## config.mk

```make
export PLATFORM = ihp-sg13g2
export DESIGN_NAME = scarv_soc_bram_arbiter
export DESIGN_NICKNAME = d
export VERILOG_FILES = /design/src/rtl/scarv_soc_pkg.sv /design/src/rtl/scarv_soc_rr_arbiter.sv /design/src/rtl/scarv_soc_bram_arbiter.sv
export SDC_FILE = /design/constraint.sdc
export NUM_CORES = 1
export LEC_CHECK = 0
export ABC_CLOCK_PERIOD_IN_PS = 3800
export BUFFER_PORTS_ARGS = -buffer_cell sg13g2_buf_2
export CELL_PAD_IN_SITES_DETAIL_PLACEMENT = 0
export CELL_PAD_IN_SITES_GLOBAL_PLACEMENT = 2
export CORE_AREA = 20 20 165 168
export CTS_BUF_LIST = sg13g2_buf_4
export CTS_CLUSTER_DIAMETER = 40
export DETAILED_ROUTE_END_ITERATION = 8
export DIE_AREA = 0 0 185 188
export PLACE_DENSITY_LB_ADDON = 0.1
export SLEW_MARGIN = 20
export SYNTH_ARGS = -nofsm -noshare
export SYNTH_HDL_FRONTEND = slang
export SYNTH_HIERARCHICAL = 1
export SYNTH_SLANG_ARGS = --single-unit
```

## constraint.sdc

```tcl
create_clock -name clka -period 3.8 [get_ports clka]
set_input_delay 0.76 -clock clka [delete_from_list [all_inputs] [get_ports clka]]
set_output_delay 0.76 -clock clka [all_outputs]
set_load 0.1 [all_outputs]
```

## src/rtl/scarv_soc_pkg.sv

```systemverilog
// rtl/scarv_soc_pkg.sv - shared BRAM arbiter state encodings and requester count
package scarv_soc_pkg;

    localparam int unsigned SCARV_SOC_BRAM_NREQ = 2;

    typedef enum logic [1:0] {
        ARB_IDLE = 2'd0,
        ARB_RESP = 2'd1,
        ARB_HOLD = 2'd2
    } arb_state_e;

endpackage

```

## src/rtl/scarv_soc_rr_arbiter.sv

```systemverilog
// rtl/scarv_soc_rr_arbiter.sv - two-way winner select; round-robin with SCARV_SOC_BRAM_ARB_RR_EN, fixed r0 priority otherwise
module scarv_soc_rr_arbiter
    import scarv_soc_pkg::*;
(
    input  logic [SCARV_SOC_BRAM_NREQ-1:0] req_i,
    input  logic                           en_i,
    input  logic                           last_i,
    output logic [SCARV_SOC_BRAM_NREQ-1:0] gnt_o
);

`ifdef SCARV_SOC_BRAM_ARB_RR_EN
    // On contention the requester not granted last wins.
    always_comb begin
        gnt_o = '0;
        if (en_i) begin
            if (req_i[0] && req_i[1]) begin
                gnt_o = last_i ? 2'b01 : 2'b10;
            end else begin
                gnt_o = req_i;
            end
        end
    end
`else
    logic unused_last;
    assign unused_last = last_i;

    always_comb begin
        gnt_o = '0;
        if (en_i) begin
            gnt_o = req_i[0] ? 2'b01 : req_i;
        end
    end
`endif

endmodule

```

## src/rtl/scarv_soc_bram_arbiter.sv

```systemverilog
// rtl/scarv_soc_bram_arbiter.sv - two requesters share BRAM port A; SCARV_SOC_BRAM_ARB_RR_EN selects round-robin
module scarv_soc_bram_arbiter
    import scarv_soc_pkg::*;
#(
    parameter int DEPTH = 1024,
    localparam int LW   = $clog2(DEPTH)
) (
    input  logic          clka,
    input  logic          rsta,

    input  logic          r0_req,
    output logic          r0_gnt,
    input  logic [3:0]    r0_wen,
    input  logic [LW-1:0] r0_addr,
    input  logic [31:0]   r0_wdata,
    output logic          r0_rsp,
    input  logic          r0_rsp_ready,
    output logic [31:0]   r0_rdata,

    input  logic          r1_req,
    output logic          r1_gnt,
    input  logic [3:0]    r1_wen,
    input  logic [LW-1:0] r1_addr,
    input  logic [31:0]   r1_wdata,
    output logic          r1_rsp,
    input  logic          r1_rsp_ready,
    output logic [31:0]   r1_rdata,

    output logic          ena,
    output logic [3:0]    wea,
    output logic [LW-1:0] addra,
    output logic [31:0]   dina,
    input  logic [31:0]   douta
);

    arb_state_e  state_q;
    logic        owner_q;
    logic [31:0] hold_q;
    logic        last_w;

    logic [SCARV_SOC_BRAM_NREQ-1:0] req_w;
    logic [SCARV_SOC_BRAM_NREQ-1:0] gnt_w;
    logic        any_gnt;
    logic        winner;
    logic        owner_ready;
    logic        rsp_active;
    logic        grant_en;
    logic [31:0] rsp_data;

    assign req_w       = {r1_req, r0_req};
    assign owner_ready = owner_q ? r1_rsp_ready : r0_rsp_ready;
    assign rsp_active  = (state_q == ARB_RESP) || (state_q == ARB_HOLD);
    // An unaccepted response stalls the port so the BRAM output is not overwritten.
    assign grant_en    = !rsta && !(rsp_active && !owner_ready);
    assign any_gnt     = |gnt_w;
    assign winner      = gnt_w[1];

    scarv_soc_rr_arbiter u_rr_arbiter (
        .req_i  (req_w),
        .en_i   (grant_en),
        .last_i (last_w),
        .gnt_o  (gnt_w)
    );

    assign r0_gnt = gnt_w[0];
    assign r1_gnt = gnt_w[1];

    always_comb begin
        ena   = any_gnt;
        wea   = '0;
        addra = '0;
        dina  = '0;
        if (any_gnt) begin
            wea   = winner ? r1_wen   : r0_wen;
            addra = winner ? r1_addr  : r0_addr;
            dina  = winner ? r1_wdata : r0_wdata;
        end
    end

    assign rsp_data = (state_q == ARB_HOLD) ? hold_q : douta;
    assign r0_rsp   = rsp_active && !owner_q;
    assign r1_rsp   = rsp_active &&  owner_q;
    assign r0_rdata = r0_rsp ? rsp_data : '0;
    assign r1_rdata = r1_rsp ? rsp_data : '0;

`ifdef SCARV_SOC_BRAM_ARB_RR_EN
    logic last_q;
    assign last_w = last_q;

    always_ff @(posedge clka) begin
        if (rsta) begin
            last_q <= 1'b1;
        end else if (any_gnt) begin
            last_q <= winner;
        end
    end
`else
    assign last_w = 1'b1;
`endif

    always_ff @(posedge clka) begin
        if (rsta) begin
            state_q <= ARB_IDLE;
            owner_q <= 1'b0;
            hold_q  <= '0;
        end else if (any_gnt) begin
            state_q <= ARB_RESP;
            owner_q <= winner;
        end else begin
            case (state_q)
                ARB_RESP: begin
                    if (!owner_ready) begin
                        state_q <= ARB_HOLD;
                        hold_q  <= douta;
                    end else begin
                        state_q <= ARB_IDLE;
                    end
                end
                ARB_HOLD: begin
                    if (owner_ready) begin
                        state_q <= ARB_IDLE;
                    end
                end
                default: state_q <= ARB_IDLE;
            endcase
        end
    end

endmodule

```

== After elaboration in Yosys (flattened, before gate mapping) ==
Index checks and enable logic that the tools add are counted.
Storage, ports and cells
  register bits after elaboration: 35
  output and inout bits: 115
  bits of input ports: 130
  word-level logic and storage cells: 38
Operators by class
  bitwise logic cells: 2
  mux-type cells: 16
  reductions and logical operators: 12
  eq/ne operators: 4
Operator list (number)
  32-bit 2-to-1 mux: 5
  10-bit 2-to-1 mux: 2
  2-bit 2-to-1 mux: 4
  4-bit 2-to-1 mux: 2
  1-bit logical AND: 4
  1-bit logical NOT: 4
  2-bit one-hot mux with 2 select lines: 1
  3-bit inequality test (second input constant): 1
  3-bit AND reduction: 1
  3-bit OR reduction: 1
  2-bit by 1-bit == test with 1-bit output (second input constant): 1
  2-bit == test (second input constant): 1
  1-bit 2-to-1 mux: 2
  2-bit inequality test (second input constant): 1
  1-bit NOT: 2
  2-bit OR reduction: 1
  1-bit logical OR: 1

== Depth between registers and ports, before layout ==
Gate-level depths: netlist of the first run.
  depth after elaboration: 9
  depth in mapped cells: 11
  gate-level depth less buffers: 8

== Hierarchy ==
The synthesis of the first run kept the hierarchy.
By module, submodules not included
  scarv_soc_bram_arbiter: sequential area each 1714.6 sq um, cells each 373, area an instance 5294.6 sq um, times used 1
  scarv_soc_rr_arbiter: sequential area each 0.0 sq um, cells each 3, area an instance 30.8 sq um, times used 1

== Least setup slack after synthesis of the first run ==
OpenSTA, ideal clock, no wires.
  kind: input to output
  start: in rsta
  end: out addra[8]
  data arrival time: 2.500 ns
  setup slack: 0.540 ns
  path buffers: 5
  stages on the path: 9
  data required time: 3.040 ns
  path through: buf_1 -> buf_1 -> nor2b_1 -> nand2_2 -> nor2_2 -> buf_8 -> buf_1 -> buf_1 -> o21ai_1
On the way
  longest elaborated chain between the ends: 5
  elaborated cells between the ends (all ways): 6
  classes of those cells: mux: 3; reduce/logical: 3
Ends and longest elaborated chain
  from (decl): RTL line scarv_soc_bram_arbiter.sv:9  | input logic rsta,
  1-bit logical NOT (*): RTL line scarv_soc_bram_arbiter.sv:54  | assign grant_en = !rsta && !(rsp_active && !owner_ready);
  1-bit logical AND (*): RTL line scarv_soc_bram_arbiter.sv:54
  net grant_en: RTL line scarv_soc_bram_arbiter.sv:47  | logic grant_en;
  2-bit 2-to-1 mux (*): RTL line scarv_soc_rr_arbiter.sv:29  | if (en_i) begin
  net r1_gnt: RTL line scarv_soc_bram_arbiter.sv:21  | output logic r1_gnt,
  10-bit 2-to-1 mux / 2-bit OR reduction (equally long branches): RTL line scarv_soc_bram_arbiter.sv:75, scarv_soc_bram_arbiter.sv:55
  10-bit 2-to-1 mux (*): RTL line scarv_soc_bram_arbiter.sv:73  | if (any_gnt) begin
  to (decl): RTL line scarv_soc_bram_arbiter.sv:31  | output logic [LW-1:0] addra,
The timed path passes the listed nets; every way through them passes the cells marked *.

== Worst setup path in the final report of the first run ==
  start: in r0_rsp_ready
  end: out dina[4]
On the way
  longest elaborated chain between the ends: 8
  elaborated cells between the ends (all ways): 9
  classes of those cells: mux: 4; reduce/logical: 5
Ends and longest elaborated chain
  from (decl): RTL line scarv_soc_bram_arbiter.sv:17  | input logic r0_rsp_ready,
  1-bit 2-to-1 mux (*): RTL line scarv_soc_bram_arbiter.sv:51  | assign owner_ready = owner_q ? r1_rsp_ready : r0_rsp_ready;
  1-bit logical NOT (*)
  1-bit logical AND (*): RTL line scarv_soc_bram_arbiter.sv:54
  1-bit logical NOT (*): RTL line scarv_soc_bram_arbiter.sv:54
  1-bit logical AND (*): RTL line scarv_soc_bram_arbiter.sv:54
  net grant_en: RTL line scarv_soc_bram_arbiter.sv:47
  2-bit 2-to-1 mux (*): RTL line scarv_soc_rr_arbiter.sv:29
  32-bit 2-to-1 mux / 2-bit OR reduction (equally long branches): RTL line scarv_soc_bram_arbiter.sv:76, scarv_soc_bram_arbiter.sv:55
  32-bit 2-to-1 mux (*): RTL line scarv_soc_bram_arbiter.sv:73
  to (decl): RTL line scarv_soc_bram_arbiter.sv:32  | output logic [31:0] dina,
Marks and branches as above.

==> results of run 1 <==
==> flip-flops by register name, summed over array words and instances (netlist names) <==
signal,count
hold_q,32
owner_q,1
state_q,2
==> kinds of logic after synthesis <==
kind of cell	synth area share
mux	0.221
buf+inv	0.108
other cells	0.00136
simple gates	0.250
compound gates	0.0947
flops	0.322
xor+xnor	0.00273
==> final cells by class <==
| class | count | area [µm²] |
|---|---|---|
| flip-flops and latches | 35 | 1710 |
| fillers | 1402 | 12800 |
| clock buffers | 9 | 131 |
| clock inverters | 5 | 27.2 |
| inverters | 47 | 256 |
| multi-input cells | 259 | 3030 |
| repair buffers | 283 | 2500 |
| tie cells | 35 | 254 |
==> worst min-delay path by stage <==
stage / startpoint / end / slack, ps / cells past startpoint
6_report: owner_q / owner_q / 360 / 2
2_1_floorplan: owner_q / owner_q / 310 / 2
4_1_cts: owner_q / owner_q / 380 / 2
3_5_place_dp: owner_q / owner_q / 370 / 2
3_3_place_gp: owner_q / owner_q / 370 / 2
5_1_grt: owner_q / owner_q / 400 / 2
==> worst min-delay path, cell delays in order, from the launching register on <==
cell      delay (ps)
dfrbpq_1         220
a21oi_1           80
nor2_1            30
==> metal layers <==
| metal | vias to the layer above | GRT usage |
|---|---|---|
| Metal5 | - | 0 |
| Metal4 | 0 | 0 |
| Metal3 | 38 | 0.115 |
| Metal2 | 1513 | 0.178 |
| Metal1 | 1801 | - |
==> report_power, final <==
group	total (W)	switching [W]	internal (W)
combinational	0.000390	0.000269	0.000121
sequential	0.000513	0.00000331	0.000510
clock	0.000187	0.0000953	0.0000909
total	0.00109	0.000368	0.000722
==> cells in the final DEF (no fill, tap or decap) <==
master / count
inv_1: 52
nor2_2: 1
xor2_1: 1
buf_1: 39
nand2_2: 1
nand2b_1: 2
and2_1: 33
nand2_1: 5
a21oi_1: 1
nor2b_1: 100
mux2_1: 65
buf_4: 9
dfrbpq_1: 35
tiehi: 35
nor4_2: 1
o21ai_1: 2
nor3_1: 1
buf_2: 244
a22oi_1: 44
or2_1: 1
nor2_1: 1
==> through the flow <==
step                      instance area (µm²)  total power, W  utilization  worst slack [ps]
after floorplan                          5570        0.000805            -               540
after global placement                   7750        0.000912        0.373               738
after detailed placement                 7750        0.000913        0.373               691
after CTS                                7910         0.00110        0.381               687
after global routing                     7910         0.00114        0.381               536
final                                    7910         0.00109        0.381               686
==> impl_metrics.py, run 1 <==
metrics = {
    "final_layout": {
        "drive_above_1_share": 0.380,
        "syn_to_final_growth_pct": 48.5,
        "n_antenna_cell": 0,
        "fin_cells": 673,
        "nNetsFinal": 800,
    },
    "logic_synthesis": {
        "synth_area_leaders": "dfrbpq_1 (32%), mux2_1 (22%), nor2b_1 (17%)",
        "synth-seq-cells": 35,
        "synth_ff_type": "dfrbpq_1",
        "synth_area_um2": 5330,
        "yosysSeqAreaShare": 0.322,
        "syn_avg_cell_area_um2": 14.2,
        "syn_inst": 376,
        "yosysTopAreaCell": "dfrbpq_1",
        "synth_top_area_share": 0.322,
        "synth.most_common_cell": "nor2b_1",
        "synth_cell_types": 21,
        "synth_common_cells": "nor2b_1 (100), mux2_1 (65), inv_1 (47)",
        "ys_warn_count": 4,
    },
    "critical_path": {
        "worst-setup-path-type": "input pin to output pin",
        "crit_path_max_incr_delay_ps": 240,
        "crit_path_end_kind": "output pin",
        "startpoint_type": "input pin",
        "cpMaxStageDelayCell": "nor2b_1",
        "cp_data_required_time_ps": 3040,
        "worst_r2r_endpoint": "hold_q[17]",
        "path_delay_family": "buffers and inverters",
        "r2r-start": "owner_q",
        "cp_cell_sequence": "buf_2 > mux2_1 > nand2b_1 > nor2b_1 > and2_1 > nor2b_1 > buf_1 > buf_1 > a22oi_1 > inv_1 > buf_2",
        "crit_end": "dina[4]",
        "cp_num_buf_inv": 5,
        "reg2reg_depth": 10,
        "crit_start": "r0_rsp_ready",
        "r2r_setup_slack_ps": 1710,
        "cp_max_fo": 8,
        "cp.depth": 11,
        "cp_data_arrival_time_ps": 2350,
    },
    "route": {
        "drt_iter0_drc": 117,
        "via_per_inst": 4.98,
        "drt_first_pass_iters": 4,
        "ant_nets": 0,
        "wl_metal3_um": 8810,
        "drcViolationCount": 0,
        "wl_metal2_um": 10400,
        "metal4_length_um": 139,
        "topRoutingLayerUsed": "Metal4",
        "wl_per_cell_um": 28.7,
        "wirelength_um": 19300,
        "vias": 3352,
    },
    "clock_tree": {
        "insertion_delay_ps": 220,
        "cts.hold.buffers_added": 0,
        "cts-root-buf": "buf_4",
        "cts_buffer_depth": 2,
        "cts-buffers-inserted": 9,
        "postCtsSetupRepairBufs": 0,
        "cts_resized": 0,
        "path_clk_slew_ps": 40,
        "cts_tree": "built",
        "cts.sinks": 35,
        "htree_levels": 3,
    },
    "die": {
        "die_area_um2": 34800,
        "die_w_um": 185,
        "coreArea_um2": 20800,
        "row_count": 38,
        "ios": 245,
        "start_util": 0.257,
        "nWellTaps": 0,
        "die_h_um": 188,
    },
    "global_routing": {
        "grt_pass1_vias": 3434,
        "grt_use_total": 0.0716,
        "grt_max_degree": 9,
        "grt_pass1_wl_um": 27500,
        "grt_antenna_before_repair": 0,
        "grt_overflow": 0,
    },
    "timing": {
        "worst_slew_pin_slew_ps": 472,
        "max_slew_margin": 0.812,
        "period_needed_ps": 3110,
        "fin_hold_ws_ps": 365,
        "drv_fanout": 0,
        "skew_ps": 6.89,
        "drv_slew": 0,
        "fmax_ghz": 0.321,
        "rsz0062_at_grt": "no",
        "hold_violations": 0,
        "fin_crit_sh": 0.819,
        "tns_ps": 0,
        "finalSetupViolations": 0,
    },
    "pwr": {
        "power_leakage_nw": 839,
        "power.density_nw_per_um2": 138,
        "vdd_drop_max_mv": 1.80,
    },
    "hold_path": {
        "hp-class": "register to register",
    },
    "placed_design": {
        "hpwl_um": 16900,
        "placedCellCount": 659,
        "place_congestion": 0.580,
        "numPortBuffers": 244,
    },
    "status": {
        "status": "complete, no violations",
    },
    "flow_run": {
        "drv_cap": 0,
    },
}
Power figures use the tool's default switching activity.
==> run 2: changes to the inputs <==
--- a/config.mk
+++ b/config.mk
@@ -5,15 +5,15 @@
 export SDC_FILE = /design/constraint.sdc
 export NUM_CORES = 1
 export LEC_CHECK = 0
-export ABC_CLOCK_PERIOD_IN_PS = 3800
+export ABC_CLOCK_PERIOD_IN_PS = 2500
 export BUFFER_PORTS_ARGS = -buffer_cell sg13g2_buf_2
 export CELL_PAD_IN_SITES_DETAIL_PLACEMENT = 0
 export CELL_PAD_IN_SITES_GLOBAL_PLACEMENT = 2
-export CORE_AREA = 20 20 165 168
+export CORE_AREA = 20 20 177 180
 export CTS_BUF_LIST = sg13g2_buf_4
 export CTS_CLUSTER_DIAMETER = 40
 export DETAILED_ROUTE_END_ITERATION = 8
-export DIE_AREA = 0 0 185 188
+export DIE_AREA = 0 0 197 200
 export PLACE_DENSITY_LB_ADDON = 0.1
 export SLEW_MARGIN = 20
 export SYNTH_ARGS = -nofsm -noshare
==> constraint.sdc (replaced) <==
create_clock -name clka -period 2.5 [get_ports clka]
set_input_delay 0.5 -clock clka [delete_from_list [all_inputs] [get_ports clka]]
set_output_delay 0.5 -clock clka [all_outputs]
set_load 0.1 [all_outputs]
==> run 2 against run 1 <==
Compared with the run above: hold slack better by 13 ps; global-route usage down 0.33 points; register-to-register slack worse by 960 ps; design area up 23%; via count down 0.87%; routed wire length up 6.9%; total power up 68%; first-iteration DRC count down 32%; critical endpoint is now dina[31]; largest cell class is now buffers; largest power group unchanged.
==> impl_metrics.py, run 2 (synthesis results as in run 1) <==
metrics = {
    "final_layout": {
        "layout_commonest_cell": "buf_2",
        "n_antenna_cell": 0,
        "nNetsFinal": 809,
        "top_register": "hold_q",
        "post-route-util": 0.400,
        "multi_input_area_um2": 3040,
        "final_cell_mix": "buf_2 (201), nor2b_1 (99), mux2_1 (65), a22oi_1 (44), buf_16 (44)",
        "largest_reg_flops": 32,
        "syn_to_final_growth_pct": 81.9,
        "fin_cells": 682,
        "seqCellArea_um2": 1710,
        "drive_above_1_share": 0.444,
        "nFillCells": 1583,
        "reg_top3": "hold_q x32, state_q x2, owner_q x1",
    },
    "critical_path": {
        "worst-setup-path-type": "input pin to output pin",
        "cp_data_arrival_time_ps": 1830,
        "cpMaxStageDelayCell": "buf_1",
        "reg2reg_depth": 9,
        "crit_path_end_kind": "output pin",
        "cp_data_required_time_ps": 2000,
        "cp_max_fo": 8,
        "cpMostUsedCell": "buf_1",
        "startpoint_type": "input pin",
        "crit_path_max_incr_delay_ps": 200,
        "cp_cell_sequence": "buf_2 > mux2_1 > nand2b_1 > nor2b_2 > and2_2 > nor2b_1 > buf_1 > buf_1 > a22oi_1 > inv_1 > buf_16",
    },
    "die": {
        "row_count": 41,
        "ios": 245,
        "die_area_um2": 39400,
        "coreArea_um2": 24300,
        "nWellTaps": 0,
        "die_w_um": 197,
        "start_util": 0.220,
        "die_h_um": 200,
    },
    "timing": {
        "period_needed_ps": 2330,
        "fin_hold_ws_ps": 378,
        "rsz0062_at_grt": "no",
        "tns_ps": 0,
        "drv_fanout": 0,
        "finalSetupViolations": 0,
        "worst_slew_pin_slew_ps": 403,
        "drv_slew": 0,
        "hold_violations": 0,
        "fin_crit_sh": 0.933,
        "skew_ps": 4.14,
        "fmax_ghz": 0.429,
        "max_slew_margin": 0.839,
    },
    "placed_design": {
        "hpwl_um": 18300,
        "place_congestion": 0.673,
        "numPortBuffers": 244,
        "placedCellCount": 668,
    },
    "global_routing": {
        "grt_pass1_wl_um": 29000,
        "grt_pass1_vias": 3784,
        "grt_use_total": 0.0683,
        "grt_max_degree": 9,
        "grt_antenna_before_repair": 0,
        "grt_overflow": 0,
    },
    "route": {
        "drcViolationCount": 0,
        "drt_iter0_drc": 80,
        "ant_nets": 0,
        "vias": 3323,
        "via_per_inst": 4.87,
        "wl_per_cell_um": 30.3,
        "drt_first_pass_iters": 4,
        "wirelength_um": 20700,
    },
    "clock_tree": {
        "cts_resized": 0,
        "insertion_delay_ps": 230,
        "htree_levels": 3,
        "cts-root-buf": "buf_4",
        "cts.sinks": 35,
        "cts.hold.buffers_added": 0,
        "cts-buffers-inserted": 9,
        "cts_buffer_depth": 2,
        "cts_tree": "built",
        "path_clk_slew_ps": 40,
        "postCtsSetupRepairBufs": 0,
    },
    "pwr": {
        "p_total_w": 0.00183,
        "power.density_nw_per_um2": 189,
        "vdd_drop_max_mv": 2.21,
        "power_leakage_nw": 998,
    },
    "status": {
        "status": "complete, no violations",
    },
    "flow_run": {
        "drv_cap": 0,
    },
    "hold_path": {
        "hp-class": "register to register",
        "hold_depth": 2,
    },
}
run 2: changes by cell type in the layout (fill, tap and decap cells not counted), moves of 3 or more:
cell and change:
buf_1 +4, buf_16 +44, buf_2 -43, buf_4 +3, inv_1 -40, inv_2 +40
run 2: final timing paths:
check	from	to	slack (ps)
worst max-delay path	r0_rsp_ready	dina[31]	170
worst min-delay path	owner_q	owner_q	380
worst max register to register	owner_q	hold_q[8]	750
worst min register to register	owner_q	owner_q	380
run 2: power by group:
part	switching (W)	internal (W)
Combinational	0.000441	0.000329
Sequential	0.00000497	0.000775
Clock	0.000145	0.000138
Total	0.000591	0.00124
run 2: cell type report:
cell class,count,area share
flip-flops and latches,35,0.177
multi-input cells,259,0.313
repair buffers,292,0.433
tie cells,35,0.0262
clock inverters,5,0.00281
inverters,47,0.0339
clock buffers,9,0.0135
run 2: per-layer routing:
layer	vias up	wire length, µm	GRT usage
Metal1	1820	-	-
Metal2	1497	11000	0.161
Metal3	6	9700	0.117
Metal4	0	12	0
Metal5	-	0	0
run 2: through the flow:
stage | area [µm²] | setup WS (ps)
2_1_floorplan | 5680 | -34.2
4_1_cts | 9690 | 173
5_1_grt | 9690 | 24.3
6_report | 9690 | 167
3_3_place_gp | 9530 | 184
3_5_place_dp | 9530 | 180
run 2: worst max-delay path: cells and delay by family:
kind | cells | cell delay, ps
buffers and inverters | 5 | 640
AND/OR/NAND/NOR | 4 | 470
multiplexers | 1 | 120
AO/OA/AOI/OAI | 1 | 100
==> run 3: changes to the inputs <==
--- a/config.mk
+++ b/config.mk
@@ -5,15 +5,15 @@
 export SDC_FILE = /design/constraint.sdc
 export NUM_CORES = 1
 export LEC_CHECK = 0
-export ABC_CLOCK_PERIOD_IN_PS = 2500
+export ABC_CLOCK_PERIOD_IN_PS = 2450
 export BUFFER_PORTS_ARGS = -buffer_cell sg13g2_buf_2
 export CELL_PAD_IN_SITES_DETAIL_PLACEMENT = 0
 export CELL_PAD_IN_SITES_GLOBAL_PLACEMENT = 2
-export CORE_AREA = 20 20 177 180
+export CORE_AREA = 20 20 170 173
 export CTS_BUF_LIST = sg13g2_buf_4
 export CTS_CLUSTER_DIAMETER = 40
 export DETAILED_ROUTE_END_ITERATION = 8
-export DIE_AREA = 0 0 197 200
+export DIE_AREA = 0 0 190 193
 export PLACE_DENSITY_LB_ADDON = 0.1
 export SLEW_MARGIN = 20
 export SYNTH_ARGS = -nofsm -noshare
==> constraint.sdc (replaced) <==
create_clock -name clka -period 2.45 [get_ports clka]
set_input_delay 0.49 -clock clka [delete_from_list [all_inputs] [get_ports clka]]
set_output_delay 0.49 -clock clka [all_outputs]
set_load 0.1 [all_outputs]
==> run 3 against run 2 <==
Compared with the run above: routed wire length increased by 3.3%; count of clock-buffer cells in the layout unchanged; clock power about the same; via count increased by 1.2%; critical path type unchanged; critical endpoint is now dina[0]; highest routed layer is now Metal5.
==> impl_metrics.py, run 3 (synthesis results as in run 1) <==
metrics = {
    "status": {
        "status": "complete, no violations",
    },
    "die": {
        "start_util": 0.241,
        "die_w_um": 190,
        "coreArea_um2": 22100,
        "row_count": 39,
        "ios": 245,
        "nWellTaps": 0,
        "die_h_um": 193,
        "die_area_um2": 36700,
    },
    "route": {
        "wl_per_cell_um": 31.3,
        "wirelength_um": 21400,
        "drt_iter0_drc": 139,
        "ant_nets": 0,
        "via_per_inst": 4.92,
        "drt_first_pass_iters": 4,
        "drcViolationCount": 0,
        "vias": 3362,
    },
    "global_routing": {
        "grt.metal3_usage": 0.124,
        "grt_pass1_vias": 3663,
        "grt_max_degree": 9,
        "grtUsagemetal2": 0.190,
        "grt_overflow": 0,
        "grt_pass1_wl_um": 30200,
        "busiest_layer": "Metal2",
        "use_metal4": 0,
        "grt_antenna_before_repair": 0,
        "grt_use_total": 0.0765,
    },
    "clock_tree": {
        "htree_levels": 3,
        "cts.sinks": 35,
        "postCtsSetupRepairBufs": 0,
        "cts-buffers-inserted": 9,
        "cts_tree": "built",
        "cts_resized": 0,
        "path_clk_slew_ps": 40,
        "insertion_delay_ps": 230,
        "cts.hold.buffers_added": 0,
        "cts-root-buf": "buf_4",
        "cts_buffer_depth": 2,
    },
    "placed_design": {
        "dpl_worst_slack_ps": 216,
        "hpwl_um": 19200,
        "numPortBuffers": 244,
        "place_congestion": 0.643,
    },
    "timing": {
        "fmax_ghz": 0.448,
        "setup_slack_ps": 217,
        "drv_slew": 0,
        "period_needed_ps": 2230,
        "drv_fanout": 0,
        "hold_violations": 0,
        "rsz0062_at_grt": "no",
        "fin_hold_ws_ps": 380,
        "max_slew_margin": 0.804,
        "skew_ps": 8.66,
        "worst_slew_pin_slew_ps": 492,
        "fin_crit_sh": 0.911,
        "finalSetupViolations": 0,
    },
    "pwr": {
        "power.share.sequential": 0.424,
        "swShare": 0.323,
        "clockPowerShare": 0.153,
        "p_switching_w": 0.000606,
        "vdd_drop_max_mv": 1.73,
        "power.density_nw_per_um2": 193,
        "power_leakage_nw": 867,
        "p_int_w": 0.00127,
        "pwr-share-comb": 0.423,
    },
    "hold_path": {
        "hold_depth": 2,
        "min_from": "owner_q",
        "hp-class": "register to register",
        "hold-path-endpoint": "owner_q",
    },
    "critical_path": {
        "crit_path_end_kind": "output pin",
        "cpMaxStageDelayCell": "and2_2",
        "cp_max_fo": 8,
        "cp_data_required_time_ps": 1960,
        "worst-setup-path-type": "input pin to output pin",
        "crit_path_max_incr_delay_ps": 150,
        "worst_r2r_endpoint": "hold_q[0]",
        "reg2reg_depth": 11,
        "cp_cell_sequence": "buf_2 > mux2_1 > nand2b_1 > nor2b_2 > and2_2 > nor2b_1 > buf_2 > buf_8 > buf_8 > a22oi_1 > inv_2 > buf_16",
        "cp_data_arrival_time_ps": 1740,
        "r2r-start": "owner_q",
        "r2r_setup_slack_ps": 590,
        "startpoint_type": "input pin",
    },
    "final_layout": {
        "nFillCells": 1395,
        "layout_commonest_cell": "buf_2",
        "n_antenna_cell": 0,
        "final_cell_mix": "buf_2 (207), nor2b_1 (99), mux2_1 (65), a22oi_1 (44), buf_16 (44)",
        "largest_reg_flops": 32,
        "syn_to_final_growth_pct": 82.6,
        "drive_above_1_share": 0.452,
        "nNetsFinal": 810,
        "reg_top3": "hold_q x32, state_q x2, owner_q x1",
        "top_register": "hold_q",
    },
    "flow_run": {
        "drv_cap": 0,
    },
}
==> run 3: how the worst max path moves through the flow <==
stage	from	endpoint	slack, ps	cells after the start
finish	r1_rsp_ready	dina[0]	220	12
global route	owner_q	dina[0]	70	10
CTS	r1_rsp_ready	dina[0]	210	12
detailed placement	r0_rsp_ready	dina[7]	220	12
global placement	r0_rsp_ready	dina[6]	250	12
floorplan	r0_rsp_ready	addra[8]	-40	9
==> run 3: metrics by stage <==
step           total power, W  instances  area [µm²]  utilization  TNS, ps
2_1_floorplan         0.00126        410        5730            -    -77.5
4_1_cts               0.00190        683        9730        0.441        0
5_1_grt               0.00195        683        9730        0.441        0
3_5_place_dp          0.00160        669        9570        0.433        0
3_3_place_gp          0.00160        669        9570        0.433        0
6_report              0.00188        683        9730        0.441        0
==> run 3: metal layers <==
metal	share of wire	routed length [µm]	vias to the layer above
Metal5	0.00023	5	-
Metal4	0.0064	137	2
Metal3	0.44	9490	37
Metal2	0.55	11700	1506
Metal1	-	-	1817
==> run 3: cell type report <==
cell class,instances,area [µm²],area share
repair buffers,293,4230,0.435
inverters,47,328,0.0338
flip-flops and latches,35,1710,0.176
clock buffers,9,131,0.0134
tie cells,35,254,0.0261
clock inverters,5,27.2,0.00280
multi-input cells,259,3040,0.312
==> run 3: power by group through the flow <==
stage	Sequential, W	Clock [W]	Combinational, W
floorplan	0.000804	0	0.000458
global placement	0.000805	0	0.000798
detailed placement	0.000806	0	0.000798
CTS	0.000796	0.000300	0.000800
global route	0.000796	0.000326	0.000831
finish	0.000796	0.000287	0.000795
==> run 3: worst max-delay path, delay by kind of cell <==
| family | cells | cell delay (ps) |
|---|---|---|
| AOI/OAI and AO/OA | 1 | 70 |
| buffers and inverters | 6 | 550 |
| muxes | 1 | 120 |
| and+or+nand+nor | 4 | 510 |
